## config.mk

```make
export PLATFORM = ihp-sg13g2
export DESIGN_NAME = uart_rx_param
export DESIGN_NICKNAME = d
export VERILOG_FILES = /design/src/rtl/uart_rx_param_pkg.sv /design/src/rtl/uart_baud_tick.sv /design/src/rtl/uart_rx_param.sv
export SDC_FILE = /design/constraint.sdc
export NUM_CORES = 1
export LEC_CHECK = 0
export ABC_AREA = 1
export BUFFER_PORTS_ARGS = -buffer_cell sg13g2_buf_1
export CAP_MARGIN = 15
export CORE_MARGIN = 17
export CORE_UTILIZATION = 50
export CTS_CLUSTER_SIZE = 6
export DETAILED_ROUTE_END_ITERATION = 6
export PLACE_DENSITY_LB_ADDON = 0.05
export SLEW_MARGIN = 20
export SYNTH_ARGS = -nofsm -noshare
export SYNTH_HDL_FRONTEND = slang
export SYNTH_SLANG_ARGS = --single-unit
export TNS_END_PERCENT = 1
```

## constraint.sdc

```tcl
create_clock -name clk_50m -period 1.3 [get_ports clk_50m]
set_input_delay 0.13 -clock clk_50m [delete_from_list [all_inputs] [get_ports clk_50m]]
set_output_delay 0.13 -clock clk_50m [all_outputs]
set_load 0.03 [all_outputs]
```

## src/rtl/uart_rx_param_pkg.sv

```systemverilog
// uart_rx_param_pkg: shared UART constants, receiver state encoding and baud divider computation
package uart_rx_param_pkg;
  localparam int PARITY_NONE = 0;
  localparam int PARITY_ODD  = 1;
  localparam int PARITY_EVEN = 2;
  typedef enum logic [2:0] {IDLE, START, DATA, PAR, STOP, BRK} rx_state_t;
  // Rounded clk_freq / (baud_rate * oversample): 50 MHz, 115200 x16 -> 27
  function automatic int baud_div(input int clk_freq, input int baud_rate, input int oversample);
    return (clk_freq + baud_rate * oversample / 2) / (baud_rate * oversample);
  endfunction
endpackage

```

## src/rtl/uart_baud_tick.sv

```systemverilog
// uart_baud_tick: oversampling tick generator shared by the UART RX and TX
//   clk_50m in  system clock
//   rst     in  asynchronous reset, active-high
//   clr     in  holds the divider at 0; first tick comes DIV cycles after clr drops
//   tick    out one-cycle pulse every DIV cycles
module uart_baud_tick
  import uart_rx_param_pkg::*;
#(
  parameter int CLK_FREQ   = 50000000,
  parameter int BAUD_RATE  = 115200,
  parameter int OVERSAMPLE = 16
) (
  input  logic clk_50m,
  input  logic rst,
  input  logic clr,
  output logic tick
);
  localparam int DIV = baud_div(CLK_FREQ, BAUD_RATE, OVERSAMPLE);
  localparam int CW = DIV > 1 ? $clog2(DIV) : 1;
  localparam logic [CW-1:0] LAST = CW'(DIV - 1);
  logic [CW-1:0] cnt;
  always_ff @(posedge clk_50m or posedge rst)
    if (rst) cnt <= '0;
    else cnt <= (clr || cnt == LAST) ? '0 : cnt + 1'b1;
  assign tick = !clr && cnt == LAST;
endmodule

```

## src/rtl/uart_rx_param.sv

```systemverilog
// uart_rx_param: parametrised oversampling UART receiver with majority vote and valid/ready output
//   clk_50m in  system clock          rst  in  asynchronous reset, active-high
//   rx      in  serial line, idle 1   ready in consumer accepts on valid&ready
//   data    out payload               valid out payload held until accepted
//   frame_err/parity_err out flags qualified by valid
//   overrun out sticky, frame dropped while valid; cleared by handshake
//   busy    out receiver not idle
module uart_rx_param
  import uart_rx_param_pkg::*;
#(
  parameter int CLK_FREQ   = 50000000,
  parameter int BAUD_RATE  = 115200,
  parameter int OVERSAMPLE = 16,
  parameter int DATA_BITS  = 8,
  parameter int PARITY     = 0,
  parameter int STOP_BITS  = 1
) (
  input  logic                 clk_50m,
  input  logic                 rst,
  input  logic                 rx,
  output logic [DATA_BITS-1:0] data,
  output logic                 valid,
  input  logic                 ready,
  output logic                 frame_err,
  output logic                 parity_err,
  output logic                 overrun,
  output logic                 busy
);
  localparam int SW = $clog2(OVERSAMPLE);
  localparam int BW = $clog2(DATA_BITS + 1);
  localparam logic [SW-1:0] S_A   = SW'(OVERSAMPLE / 2 - 1);
  localparam logic [SW-1:0] S_B   = SW'(OVERSAMPLE / 2);
  localparam logic [SW-1:0] S_DEC = SW'(OVERSAMPLE / 2 + 1);
  localparam logic [SW-1:0] S_END = SW'(OVERSAMPLE - 1);
  localparam logic [BW-1:0] NBITS = BW'(DATA_BITS);
  localparam logic          LAST_STOP = 1'(STOP_BITS - 1);
  logic [1:0]           rx_sync;
  rx_state_t            state;
  logic [SW-1:0]        s;
  logic [BW-1:0]        bcnt;
  logic [DATA_BITS-1:0] shreg;
  logic                 m0, m1, pbit, ferr, stop_n, tick;
  logic                 rxs, maj, dec, last, stop_bad, perr, deliver, clr;
  assign rxs      = rx_sync[1];
  assign maj      = (m0 & m1) | (m0 & rxs) | (m1 & rxs);
  assign dec      = tick && s == S_DEC;
  assign last     = tick && s == S_END;
  assign stop_bad = ferr | ~maj;
  assign perr     = (PARITY != PARITY_NONE) && ((^{shreg, pbit}) ^ (PARITY == PARITY_ODD));
  assign deliver  = state == STOP && dec && stop_n == LAST_STOP;
  assign clr      = state == IDLE;
  assign busy     = state != IDLE;
  uart_baud_tick #(
    .CLK_FREQ  (CLK_FREQ),
    .BAUD_RATE (BAUD_RATE),
    .OVERSAMPLE(OVERSAMPLE)
  ) u_tick (
    .clk_50m(clk_50m),
    .rst    (rst),
    .clr    (clr),
    .tick   (tick)
  );
  always_ff @(posedge clk_50m or posedge rst)
    if (rst) begin
      rx_sync    <= 2'b11;
      state      <= IDLE;
      s          <= '0;
      bcnt       <= '0;
      shreg      <= '0;
      m0         <= 1'b1;
      m1         <= 1'b1;
      pbit       <= 1'b0;
      ferr       <= 1'b0;
      stop_n     <= 1'b0;
      data       <= '0;
      valid      <= 1'b0;
      frame_err  <= 1'b0;
      parity_err <= 1'b0;
      overrun    <= 1'b0;
    end else begin
      rx_sync <= {rx_sync[0], rx};
      if (tick) begin
        s <= last ? '0 : s + 1'b1;
        if (s == S_A) m0 <= rxs;
        if (s == S_B) m1 <= rxs;
      end
      case (state)
        IDLE: if (!rxs) begin
          state  <= START;
          s      <= '0;
          bcnt   <= '0;
          ferr   <= 1'b0;
          stop_n <= 1'b0;
        end
        START: if (dec && maj) state <= IDLE;
          else if (last) state <= DATA;
        DATA: begin
          if (dec) begin
            shreg <= {maj, shreg[DATA_BITS-1:1]};
            bcnt  <= bcnt + 1'b1;
          end
          if (last && bcnt == NBITS) state <= PARITY != PARITY_NONE ? PAR : STOP;
        end
        PAR: begin
          if (dec) pbit <= maj;
          if (last) state <= STOP;
        end
        STOP: if (dec) begin
          ferr   <= stop_bad;
          stop_n <= stop_n + 1'b1;
          // Leave at the last decision, not the period end, so a back-to-back start edge is not missed
          if (stop_n == LAST_STOP) state <= stop_bad ? BRK : IDLE;
        end
        BRK: if (rxs) state <= IDLE;
        default: state <= IDLE;
      endcase
      if (valid && ready) begin
        valid   <= 1'b0;
        overrun <= 1'b0;
      end
      if (deliver) begin
        if (!valid || ready) begin
          data       <= shreg;
          frame_err  <= stop_bad;
          parity_err <= perr;
          valid      <= 1'b1;
        end else overrun <= 1'b1;
      end
    end
endmodule
```

# After elaboration in Yosys (flattened, before gate mapping)
# Cells that the tools add are included.
# classes
n_eq_ne	19
reduce_logical	23
n_addsub	4
muxes	29
n_bitwise	8
# ops
operator	n
3-bit two-way mux	9
4-bit two-way mux	6
3-bit case mux with 6 select lines	1
4-bit equality test (second input constant)	4
2-bit != test (second input constant)	7
1-bit two-way mux	9
4-bit by 1-bit adder with 4-bit output (second input constant)	2
1-bit logical AND	8
4-bit case mux with 2 select lines	1
2-bit AND reduction	4
7-bit AND reduction	1
3-bit by 2-bit equality test with 1-bit output (second input constant)	2
3-bit equality test (second input constant)	2
3-bit AND reduction	2
5-bit by 1-bit adder with 5-bit output (second input constant)	1
5-bit equality test (second input constant)	1
5-bit two-way mux	1
4-bit by 3-bit equality test with 1-bit output (second input constant)	1
1-bit case mux with 2 select lines	2
2-bit nonzero test	2
1-bit AND	3
3-bit by 1-bit equality test with 1-bit output (second input constant)	1
3-bit logical NOT	1
3-bit != test (second input constant)	1
other kinds (6)	11
# totals
regBits	41
inputBits	4

# Logic depth before layout (Yosys ltp)
# Gate-level depths: netlist of run 1.
# depth
word_depth	9
depth_mapped	12
mapped_depth_nobuf	11

# Hierarchy
# Synthesis of run 1 repeated with hierarchy kept, for this count alone.
# hier_totals
hier_cells	211
hier_area_um2	3423.8
# by_module_without_submodules
module	seq_area_each_um2	cells_per_inst	n_inst	area_each_um2
uart_rx_param	1763.6	185	1	2988.3
uart_baud_tick	244.9	26	1	435.5

# Worst setup path before layout of run 1
# Ideal clock, no wire load.
# synth_timing
path_kind	register to register
startpoint	register state[1]
endpoint	register frame_err
slack_ns	0.142
arrival_time_ns	1.037
synth_period_minus_slack_ns	1.158
stages_incl_launch_ff	11
path_buffers	1
cell_sequence	dfrbpq_1 > nor3_2 > inv_2 > nand3_1 > nor2_2 > nand2_2 > nor2_2 > nand2_2 > buf_8 > nand2_1 > o21ai_1
# synth_between
elab_chain_len	7
word_cells_on_any_way	8
# synth_rtl
element	line	rtl
from (decl)	uart_rx_param.sv:38	rx_state_t state;
from (signal assigned)	uart_rx_param.sv:102	if (last && bcnt == NBITS) state <= PARITY != PARITY_NONE ? PAR : STOP;
from (signal assigned)	uart_rx_param.sv:112	if (stop_n == LAST_STOP) state <= stop_bad ? BRK : IDLE;
3-bit logical NOT	uart_rx_param.sv:51	assign clr = state == IDLE;
1-bit logical NOT	uart_baud_tick.sv:25	assign tick = !clr && cnt == LAST;
1-bit logical AND	uart_baud_tick.sv:25	
1-bit logical AND	uart_rx_param.sv:46	assign dec = tick && s == S_DEC;
1-bit logical AND (*) (2 in a row)	uart_rx_param.sv:50	assign deliver = state == STOP && dec && stop_n == LAST_STOP;
2-bit AND reduction (no source line) (*)	n/a	
to (signal assigned)	uart_rx_param.sv:124	frame_err <= stop_bad;
to (decl)	uart_rx_param.sv:24	output logic frame_err,
# Every way passes the cells marked *; elsewhere a longest branch is shown, timed or not.
# A chain may end at the register's enable or synchronous reset.

# Worst setup path in the final report of run 1
# layout_timing
startpoint	register u_tick.cnt[0]
endpoint	register frame_err
# layout_between
elab_chain_len	6
# layout_rtl
element	line	rtl
from (decl)	uart_baud_tick.sv:21	logic [CW-1:0] cnt;
from (signal assigned)	uart_baud_tick.sv:24	else cnt <= (clr || cnt == LAST) ? '0 : cnt + 1'b1;
5-bit equality test	uart_baud_tick.sv:25	
1-bit logical AND	uart_baud_tick.sv:25	
1-bit logical AND	uart_rx_param.sv:46	
1-bit logical AND (2 in a row)	uart_rx_param.sv:50	
2-bit AND reduction (no source line)	n/a	
# No other way between the ends.

==> impl_metrics.csv, run 1 <==
group,metric,value,unit
outcome,status,"completed",
synth,ys_types,20,
synth,synth.top_cells.by_count,"sg13g2_nand2_1 (46), sg13g2_dfrbpq_1 (41), sg13g2_inv_1 (34)",
place,place_congestion,0.457,
floorplan,std_cell_rows,21,
timing,final_min_period_over_clock_period,94.5,%
setup_path,path_buf_inv,2,
finish,layoutNonFillerInstCount,266,
clock_network,number_of_clock_buffers_inserted_by_tritoncts,9,
timing,post-route-min-period,1230,ps
clock_network,htreeDepth,3,
floorplan,die-width,116,um
synth,synthesis.area,3400,um^2
power,maximum_vdd_drop,7900,uV
synth,synth_cells,213,
power,switchingPower,653,uW
floorplan,ios,17,
power,clockPowerShare,19.0,%
floorplan,std_cell_core_area,6520,um^2
setup_path,worstSetupPathType,"reg2reg",
drt,routed_wire_length_per_instance,18.7,um
drt,postRouteAntennaNets,0,
clock_network,clk_pin_slew,40,ps
finish,area.growth.synth_to_final,13.6,%
setup_path,worst_setup_path_end_kind,"flop",
power,comb_power_share,15.5,%
synth,synth_area_leader_cell,"sg13g2_dfrbpq_1",
clock_network,cts.sink_count,41,
drt,vias_per_cell,5.52,
grt,globalRouteTotalUtil,5.50,%
finish,drive_gt1_share,12.0,%
grt,grt_antenna_before_repair,0,
timing,max_slew_margin,90.8,%
finish,design_area,3860,um^2
timing,hold_violations,0,
synth,ys_warn_count,1,
grt,number_of_global_route_vias_before_repair,1510,
power,power.density_cell_area,764,nW/um^2
place,detailedPlacementHpwl,3810,um
synth,synthFlopType,"sg13g2_dfrbpq_1",
timing,final_max_slew_viol_count,0,
power,power.share.switching,22.1,%
clock_network,clockRootBuffer,"sg13g2_buf_4",
clock_network,cts_tree,"built",
grt,grt_first_pass_wirelength,8400,um
grt,pin_count_of_the_biggest_net_entering_global_routing,9,
setup_path,cp-start-kind,"flop",
synth,syn_nets,217,
setup_path,path_common_cell,"sg13g2_nand2_2",
place,dpl-instance-area,3610,um^2
synth,ys_top_cells_by_area,"sg13g2_dfrbpq_1 (59%), sg13g2_nand2_1 (9.8%), sg13g2_o21ai_1 (6.1%)",
setup_path,path_max_fanout,8,
hold_path,min-delay-path-class,"in2reg",
power,cell_internal_pwr,2290,uW
setup_path,crit_path_top_delay_cell,"sg13g2_dfrbpq_2",
power,share_seq_of_total_power,65.4,%
setup_path,worstPathCellList,"nor3_2, nand2_2, inv_2, nand3_1, nor2_2, nand2_2, nor2_2, nand2_2, buf_4, o21ai_1",
drt,drtIter0Drc,53,
synth,netlist.area_leader.share,59.1,%
drt,firstDrtPassIters,4,
clock_network,maximum_buffer_depth_of_the_clock_tree,2,
run,maxCapViolCount,0,
floorplan,initial_utilization,52.2,%
timing,pins_over_their_fanout_limit,0,
synth,synth_seq_cells,41,
setup_path,worst-endpoint-required,1390,ps
clock_network,worstSkewPairLatency,230,ps
setup_path,worst_path_dominant_cell_family,"simple AND/OR/NAND/NOR gates",
finish,nNetsFinal,265,
drt,routed_wirelength,4990,um
setup_path,slowest_delay,210,ps
floorplan,fp.dieArea,13600,um^2
timing,timing.final.setup_violations,0,
drt,route.detailed.drc,0,
power,p_leak,0.179,uW
timing,max_clock_freq,814,MHz
synth,syn_avg_cell_area,16.0,um^2
timing,rsz0062_at_grt,"yes",
place,placed_cells,243,
timing,worst_case_clock_skew,7.75,ps
timing,final_hold_slack,53.4,ps
finish,diodes,0,
synth,synthMostInstantiatedCell,"sg13g2_nand2_1",
setup_path,arrival,1320,ps
synth,synth.yosys.seq_area_share,59.1,%
floorplan,die-height,116,um
floorplan,taps,0,
grt,globalRoute.totalOverflow,0,
drt,num_vias,1467,
place,port_buffers,15,
timing,worst_pin_slew,230,ps
[worst paths after layout]
kind | to | cells after the start | from | slack [ps]
min reg2reg | rx_sync[1] | 0 | rx_sync[0] | 200
min | overrun | 2 | ready | 50
max | frame_err | 10 | u_tick.cnt[0] | 70
max in group asynchronous | u_tick.cnt[2] | 4 | rst | 730
max reg2reg | frame_err | 10 | u_tick.cnt[0] | 70
min in group asynchronous | frame_err | 3 | rst | 320
[cell usage in the layout, fill, tap and decap left out, types with 4 or more instances in the layout]
master / n
sg13g2_nand2_2: 6
sg13g2_buf_1: 35
sg13g2_nand3_1: 9
sg13g2_buf_4: 11
sg13g2_nand2b_1: 4
sg13g2_nor3_1: 9
sg13g2_dfrbpq_1: 38
sg13g2_o21ai_1: 23
sg13g2_inv_1: 41
sg13g2_nor2_1: 12
sg13g2_a21oi_1: 10
sg13g2_nand2_1: 46
[cell type report]
type,instances,area [um^2]
Fill cell,360,2660
Multi-Input combinational cell,131,1140
Clock inverter,7,38.1
Tie cell,1,7.26
Sequential cell,41,2010
Inverter,37,207
Timing Repair Buffer,40,318
Clock buffer,9,131
[registers in the layout, indices dropped and copies added, names as in the netlist, 2 cells and up]
name,count
data,8
s,4
u_tick.cnt,5
shreg,8
state,3
bcnt,4
rx_sync,2
[repair_timing]
| item | in CTS | in global routing |
|---|---|---|
| endpoints found under the hold margin | 1 | 0 |
| setup buffers | 0 | 6 |
| hold buffers | 1 | 0 |
| endpoints found under the setup margin | 0 | 14 |
| resized for setup | 0 | 7 |
[worst register-to-register path, delay by kind of cell, from the launching register on]
kind                   cells  stage delay (ps)
AO/OA/AOI/OAI              1               90
AND/OR/NAND/NOR            7              630
buffers and inverters      2              160
flip-flops                 1              210
[power by group through the flow]
stage	registers (uW)	logic [uW]	clock network [uW]
CTS	1920	446	575
detailed placement	1940	442	0
global route	1940	521	617
global placement	1940	438	0
floorplan	1930	328	0
finish	1930	458	561
[cell families after synthesis]
group / Yosys count / synth area share [%]
compound gates: 34 / 9.18
xor+xnor: 2 / 0.854
buf+inv: 40 / 7.21
flops: 41 / 59.1
other cells: 1 / 0.214
simple gates: 95 / 23.4
[metrics by stage]
stage                     total power [uW]  util [%]  setup WS, ps  TNS, ps
after global routing                  3080      59.2         -29.9     -197
after detailed placement              2380      55.4          65.7        0
after CTS                             2940      58.2          47.4        0
after global placement                2380      55.4           116        0
final                                 2950      59.2          72.1        0
after floorplan                       2260         -           142        0
[metal layers]
metal / GRT usage [%] / wire [um]
Metal2: 13.5 / 2660
Metal3: 9.04 / 2270
Metal4: 0 / 60
Metal5: 0 / 0
Power figures use the tool's default switching activity.
==> run 2: changes to the inputs <==
--- a/config.mk
+++ b/config.mk
@@ -10,6 +10,7 @@
 export CAP_MARGIN = 15
 export CORE_MARGIN = 17
 export CORE_UTILIZATION = 50
+export CTS_BUF_LIST = sg13g2_buf_8
 export CTS_CLUSTER_SIZE = 6
 export DETAILED_ROUTE_END_ITERATION = 6
 export PLACE_DENSITY_LB_ADDON = 0.05
==> run 2 against run 1 <==
Effect of this change: utilization rose by 1.7 points; maximum frequency decreased by 0.70%; routed wire length fell by 1.1%; cell count up 0.38%; via count decreased by 0.48%; final area rose by 2.8%; clock skew shrank 4.6 ps; sequential power about the same; sequential share of layout area shrank 1.4 points; worst hold slack better by 11 ps; critical path type unchanged; critical endpoint unchanged; largest power group unchanged.
==> impl_metrics.csv, run 2 (synthesized netlist as in run 1, its figures left out) <==
group,metric,value,unit
timing,worst_pin_slew,226,ps
timing,rsz0062_at_grt,"yes",
place,place_congestion,0.457,
grt,globalRouteTotalUtil,5.54,%
clock_network,htreeDepth,3,
floorplan,taps,0,
setup_path,arrival,1270,ps
drt,firstDrtPassIters,4,
drt,routed_wire_length_per_instance,18.5,um
setup_path,worstPathCellList,"nor3_2, nand2_2, inv_2, nand3_1, nor2_2, nand2_2, nor2_2, nand2_2, buf_8, o21ai_1",
timing,worst_case_clock_skew,3.16,ps
finish,reg_top3,"data: 8 flops, shreg: 8 flops, u_tick.cnt: 5 flops",
setup_path,worst-endpoint-required,1340,ps
setup_path,worstSetupPathType,"reg2reg",
setup_path,logic_depth_of_the_worst_register_to_register_path,10,
timing,max_slew_margin,91.0,%
setup_path,slowest_delay,200,ps
place,pre_cts_slack,65.7,ps
setup_path,worst_path_dominant_cell_family,"simple AND/OR/NAND/NOR gates",
place,port_buffers,15,
timing,final_max_slew_viol_count,0,
finish,layout.cells.most_common,"sg13g2_nand2_1",
timing,worst_slack,63.4,ps
hold_path,min_path_cells,2,
floorplan,ios,17,
grt,grt_antenna_before_repair,0,
floorplan,std_cell_core_area,6520,um^2
run,maxCapViolCount,0,
finish,most-common-layout-cells,"sg13g2_nand2_1 (43), sg13g2_inv_1 (41), sg13g2_dfrbpq_1 (38)",
setup_path,path_max_fanout,8,
drt,num_vias,1460,
timing,max_clock_freq,809,MHz
place,detailedPlacementHpwl,3810,um
finish,nNetsFinal,266,
drt,drtIter0Drc,65,
hold_path,min-delay-path-class,"in2reg",
grt,globalRoute.totalOverflow,0,
finish,diodes,0,
power,maximum_vdd_drop,6910,uV
floorplan,die-height,116,um
timing,final_min_period_over_clock_period,95.1,%
setup_path,path_buf_inv,2,
finish,postLayoutCoreUtil,60.9,%
drt,route.detailed.drc,0,
drt,vias_per_cell,5.47,
setup_path,crit_path_top_delay_cell,"sg13g2_dfrbpq_2",
timing,timing.final.setup_violations,0,
setup_path,path_common_cell,"sg13g2_nand2_2",
floorplan,die-width,116,um
timing,hold_violations,0,
hold_path,whs_endpoint,"rx_sync[0]",
timing,pins_over_their_fanout_limit,0,
floorplan,std_cell_rows,21,
drt,routed_wirelength,4930,um
clock_network,maximum_buffer_depth_of_the_clock_tree,2,
power,finalPower,3240,uW
power,power.density_cell_area,817,nW/um^2
grt,number_of_global_route_vias_before_repair,1511,
floorplan,fp.dieArea,13600,um^2
clock_network,worstSkewPairLatency,170,ps
timing,post-route-min-period,1240,ps
clock_network,cts.sink_count,41,
grt,pin_count_of_the_biggest_net_entering_global_routing,9,
timing,tns,0,ps
setup_path,register_to_register_path_setup_slack,60,ps
finish,drive_gt1_share,13.1,%
finish,area.growth.synth_to_final,16.8,%
clock_network,clk_pin_slew,30,ps
setup_path,r2r_start,"u_tick.cnt[0]",
clock_network,clockRootBuffer,"sg13g2_buf_8",
hold_path,hold_start,"rx",
power,p_leak,0.176,uW
floorplan,initial_utilization,52.2,%
drt,postRouteAntennaNets,0,
setup_path,cp-start-kind,"flop",
grt,grt_first_pass_wirelength,8400,um
clock_network,cts_tree,"built",
outcome,status,"completed",
clock_network,number_of_clock_buffers_inserted_by_tritoncts,9,
setup_path,regToRegEndpoint,"frame_err",
setup_path,worst_setup_path_end_kind,"flop",
-- run 2: cell count changes in the layout (fill, tap and decap cells not counted) --
| cell | change |
|---|---|
| sg13g2_nand2_2 | +3 |
| sg13g2_buf_8 | +11 |
| sg13g2_nand2_1 | -3 |
| sg13g2_buf_1 | +2 |
| sg13g2_buf_4 | -11 |
| sg13g2_dlygate4sd3_1 | -1 |
-- run 2: metal layers --
metal   wire length (um)  GRT usage [%]
Metal5                 0              0
Metal4                60              0
Metal3              2260           9.40
Metal2              2610           13.2
-- run 2: timing repair --
item                                   4_1_cts  5_1_grt
setup endpoints to repair                    0       14
endpoints found under the hold margin        0        0
setup buffers                                0        8
resized for setup                            0       12
hold buffers                                 0        0
-- run 2: area by class of cell --
type | instances | area, um^2
clock buffer | 9 | 212
clock inverter | 7 | 38.1
fill | 354 | 2550
inverter | 37 | 207
multi-input combinational | 131 | 1160
sequential | 41 | 2010
tie | 1 | 7.26
timing repair buffer | 41 | 334
-- run 2: worst reg2reg max path, stage delays in order (launching register included) --
cell	delay (ps)
sg13g2_dfrbpq_2	200
sg13g2_nor3_2	100
sg13g2_nand2_2	90
sg13g2_inv_2	40
sg13g2_nand3_1	80
sg13g2_nor2_2	110
sg13g2_nand2_2	70
sg13g2_nor2_2	80
sg13g2_nand2_2	120
sg13g2_buf_8	120
sg13g2_o21ai_1	90
-- run 2: worst max path at each step --
stage          cells past startpoint   endpoint     startpoint
2_1_floorplan                     10  frame_err       state[1]
3_3_place_gp                      10    data[1]           s[3]
3_5_place_dp                      10  frame_err  u_tick.cnt[0]
4_1_cts                           10  frame_err  u_tick.cnt[0]
5_1_grt                           11  frame_err  u_tick.cnt[1]
6_report                          10  frame_err  u_tick.cnt[0]
-- run 2: metrics by stage --
stage                     instances  instance area, um^2  hold WS (ps)
after floorplan                 213                 3400           181
after global placement          243                 3610           185
after detailed placement        243                 3610           184
after CTS                       259                 3860          56.2
after global routing            267                 3970          56.1
final                           267                 3970          64.0
-- run 2: power breakdown --
part | internal [uW] | switching [uW]
Combinational | 156 | 298
Clock | 524 | 329
Sequential | 1870 | 61.8
==> run 3: changes to the inputs <==
--- a/config.mk
+++ b/config.mk
@@ -5,14 +5,16 @@
 export SDC_FILE = /design/constraint.sdc
 export NUM_CORES = 1
 export LEC_CHECK = 0
-export ABC_AREA = 1
 export BUFFER_PORTS_ARGS = -buffer_cell sg13g2_buf_1
 export CAP_MARGIN = 15
+export CELL_PAD_IN_SITES_DETAIL_PLACEMENT = 0
+export CELL_PAD_IN_SITES_GLOBAL_PLACEMENT = 1
 export CORE_MARGIN = 17
-export CORE_UTILIZATION = 50
+export CORE_UTILIZATION = 49
 export CTS_BUF_LIST = sg13g2_buf_8
 export CTS_CLUSTER_SIZE = 6
 export DETAILED_ROUTE_END_ITERATION = 6
+export GPL_ROUTABILITY_DRIVEN = 0
 export PLACE_DENSITY_LB_ADDON = 0.05
 export SLEW_MARGIN = 20
 export SYNTH_ARGS = -nofsm -noshare
==> run 3 against run 2 <==
Effect of this change: clock power up 1%; non-clock buffer count up 5; routed wire length grew 8.1%; the flow now finishes with violations (negative setup slack); via count decreased by 1.8%; largest cell class unchanged; power increased by 4.7%; die area increased by 3.2%; maximum frequency down 5.0%; global-route usage is 0.19 points higher; count of clock-buffer cells in the layout unchanged; cell count decreased by 12%; critical path type unchanged; final area is 3.2% higher.
==> impl_metrics.csv, run 3 <==
group,metric,value,unit
place,detailedPlacementHpwl,4070,um
floorplan,std_cell_core_area,6630,um^2
drt,postRouteAntennaNets,0,
run,maxCapViolCount,0,
drt,drtIter0Drc,52,
finish,diodes,0,
timing,post-route-min-period,1300,ps
drt,vias_per_cell,6.10,
floorplan,taps,0,
drt,firstDrtPassIters,4,
finish,reg_top3,"data: 8 flops, shreg: 8 flops, u_tick.cnt: 5 flops",
setup_path,worstSetupPathType,"reg2reg",
floorplan,initial_utilization,52.5,%
finish,layout.cells.most_common,"sg13g2_dfrbpq_1",
synth,synthesis.area,3480,um^2
synth,ys_warn_count,1,
timing,max_clock_freq,768,MHz
synth,ys_top_cells_by_area,"sg13g2_dfrbpq_1 (58%), sg13g2_mux2_1 (11%), sg13g2_o21ai_1 (3.6%)",
drt,route.detailed.drc,0,
timing,rsz0062_at_grt,"yes",
clock_network,clockRootBuffer,"sg13g2_buf_8",
finish,drive_gt1_share,11.9,%
power,finalPower,3400,uW
timing,final_min_period_over_clock_period,100,%
hold_path,hold_start,"rx",
timing,final_hold_slack,64.8,ps
floorplan,std_cell_rows,21,
power,cell_internal_pwr,2650,uW
grt,grt_first_pass_wirelength,8930,um
setup_path,arrival,1360,ps
timing,timing.final.setup_violations,3,
grt,grt_antenna_before_repair,0,
power,share_seq_of_total_power,56.0,%
timing,pins_over_their_fanout_limit,0,
timing,final_max_slew_viol_count,0,
setup_path,register_to_register_path_setup_slack,-2,ps
hold_path,min_path_cells,2,
place,port_buffers,15,
power,power.share.switching,22.1,%
synth,synth_seq_cells,41,
grt,globalRoute.totalOverflow,0,
clock_network,cts_tree,"built",
timing,hold_violations,0,
power,power.density_cell_area,829,nW/um^2
timing,worst_slack,-2.18,ps
setup_path,path_common_cell,"sg13g2_buf_2",
drt,num_vias,1434,
synth,syn_avg_cell_area,19.3,um^2
setup_path,crit_path_start,"u_tick.cnt[1]",
drt,routed_wirelength,5330,um
grt,globalRouteTotalUtil,5.73,%
floorplan,die-height,118,um
power,clockPowerShare,25.4,%
setup_path,crit_cells,7,
floorplan,ios,17,
setup_path,path_buf_inv,2,
outcome,status,"finished, violations left",
finish,design_area,4100,um^2
grt,pin_count_of_the_biggest_net_entering_global_routing,9,
setup_path,worstPathCellList,"and2_2, nand4_1, buf_2, or4_1, a221oi_1, buf_2, mux2_1",
setup_path,cp-start-kind,"flop",
synth,synth_cells,180,
hold_path,min-delay-path-class,"in2reg",
timing,worst_pin_slew,241,ps
timing,max_slew_margin,90.4,%
finish,area.growth.synth_to_final,17.7,%
finish,most-common-layout-cells,"sg13g2_dfrbpq_1 (39), sg13g2_buf_1 (35), sg13g2_mux2_1 (21)",
timing,worst_case_clock_skew,3.87,ps
setup_path,logic_depth_of_the_worst_register_to_register_path,7,
drt,routed_wire_length_per_instance,22.7,um
synth,netlist.area_leader.share,57.7,%
grt,number_of_global_route_vias_before_repair,1470,
synth,synthFlopType,"sg13g2_dfrbpq_1",
synth,synth.yosys.seq_area_share,57.7,%
setup_path,worst_setup_path_end_kind,"flop",
clock_network,cts.sink_count,41,
clock_network,maximum_buffer_depth_of_the_clock_tree,2,
finish,nNetsFinal,234,
place,dpl-instance-area,3790,um^2
power,comb_power_share,18.6,%
setup_path,path_max_fanout,7,
synth,synthMostInstantiatedCell,"sg13g2_dfrbpq_1",
setup_path,worst_path_dominant_cell_family,"simple AND/OR/NAND/NOR gates",
floorplan,fp.dieArea,14000,um^2
power,switchingPower,751,uW
synth,synth_area_leader_cell,"sg13g2_dfrbpq_1",
finish,filler_cell_count,346,
timing,tns,-4.21,ps
synth,syn_nets,184,
setup_path,worst-endpoint-required,1360,ps
synth,synth.top_cells.by_count,"sg13g2_dfrbpq_1 (41), sg13g2_mux2_1 (21), sg13g2_nor2_1 (16)",
setup_path,slowest_delay,190,ps
finish,postLayoutCoreUtil,61.8,%
power,p_leak,0.179,uW
floorplan,die-width,118,um
clock_network,worstSkewPairLatency,170,ps
outcome,violations,"negative setup slack",
setup_path,crit_path_top_delay_cell,"sg13g2_dfrbpq_2",
setup_path,r2r_start,"u_tick.cnt[1]",
clock_network,number_of_clock_buffers_inserted_by_tritoncts,9,
clock_network,htreeDepth,3,
power,maximum_vdd_drop,4740,uV
clock_network,clk_pin_slew,30,ps
synth,ys_types,31,
[run 3: cell count changes after synthesis, moves of 4 or more]
cell and delta:
sg13g2_inv_1 -24, sg13g2_mux2_1 +21, sg13g2_nand2_1 -36, sg13g2_nand2_2 -6, sg13g2_nand3b_1 +4, sg13g2_nor2_1 +4
sg13g2_o21ai_1 -9
[run 3: layout make-up]
type	instances	area (um^2)	area share, %
flip-flops and latches	41	2010	49.1
repair buffers	46	397	9.70
multi-input cells	121	1380	33.6
clock buffers	9	212	5.18
inverters	10	54.4	1.33
tie cells	1	7.26	0.177
clock inverters	7	38.1	0.930
[run 3: final timing paths]
path	to
max	state[0]
min	rx_sync[0]
max reg2reg	state[0]
min reg2reg	rx_sync[1]
max in group asynchronous	u_tick.cnt[0]
min in group asynchronous	shreg[4]
[run 3: power groups by stage]
stage                     Clock, uW  Combinational [uW]  Sequential, uW
after floorplan                   0                 393            1940
after detailed placement          0                 603            1920
final                           863                 632            1900
after CTS                       881                 624            1900
after global routing            937                 702            1910
after global placement            0                 584            1910
[run 3: cells by family after synthesis]
family | after synthesis | share of synthesized area [%]
mux | 21 | 10.9
simple gates | 65 | 17.0
xor+xnor | 6 | 2.50
buf+inv | 17 | 3.39
flops | 41 | 57.7
compound gates | 29 | 8.24
other cells | 1 | 0.209
[run 3: repair_timing]
action,in CTS,in global routing
hold endpoints to repair,0,0
pin swaps,2,3
hold buffers,0,0
setup endpoints to repair,10,20
setup buffers,1,0
resized for setup,3,5
[run 3: stage by stage]
step                      worst slack, ps  instances
final                               -2.18        235
after floorplan                      7.18        180
after detailed placement            -95.1        218
after CTS                            3.98        235
after global routing                -72.3        235
after global placement              -60.6        218
[run 3: metal layers]
metal   vias to the layer above  wire (um)  global-route usage (%)
Metal2                      639       2820                    14.7
Metal5                        -          0                       0
Metal1                      765          -                       -
Metal4                        0        152                       0
Metal3                       30       2360                    8.89
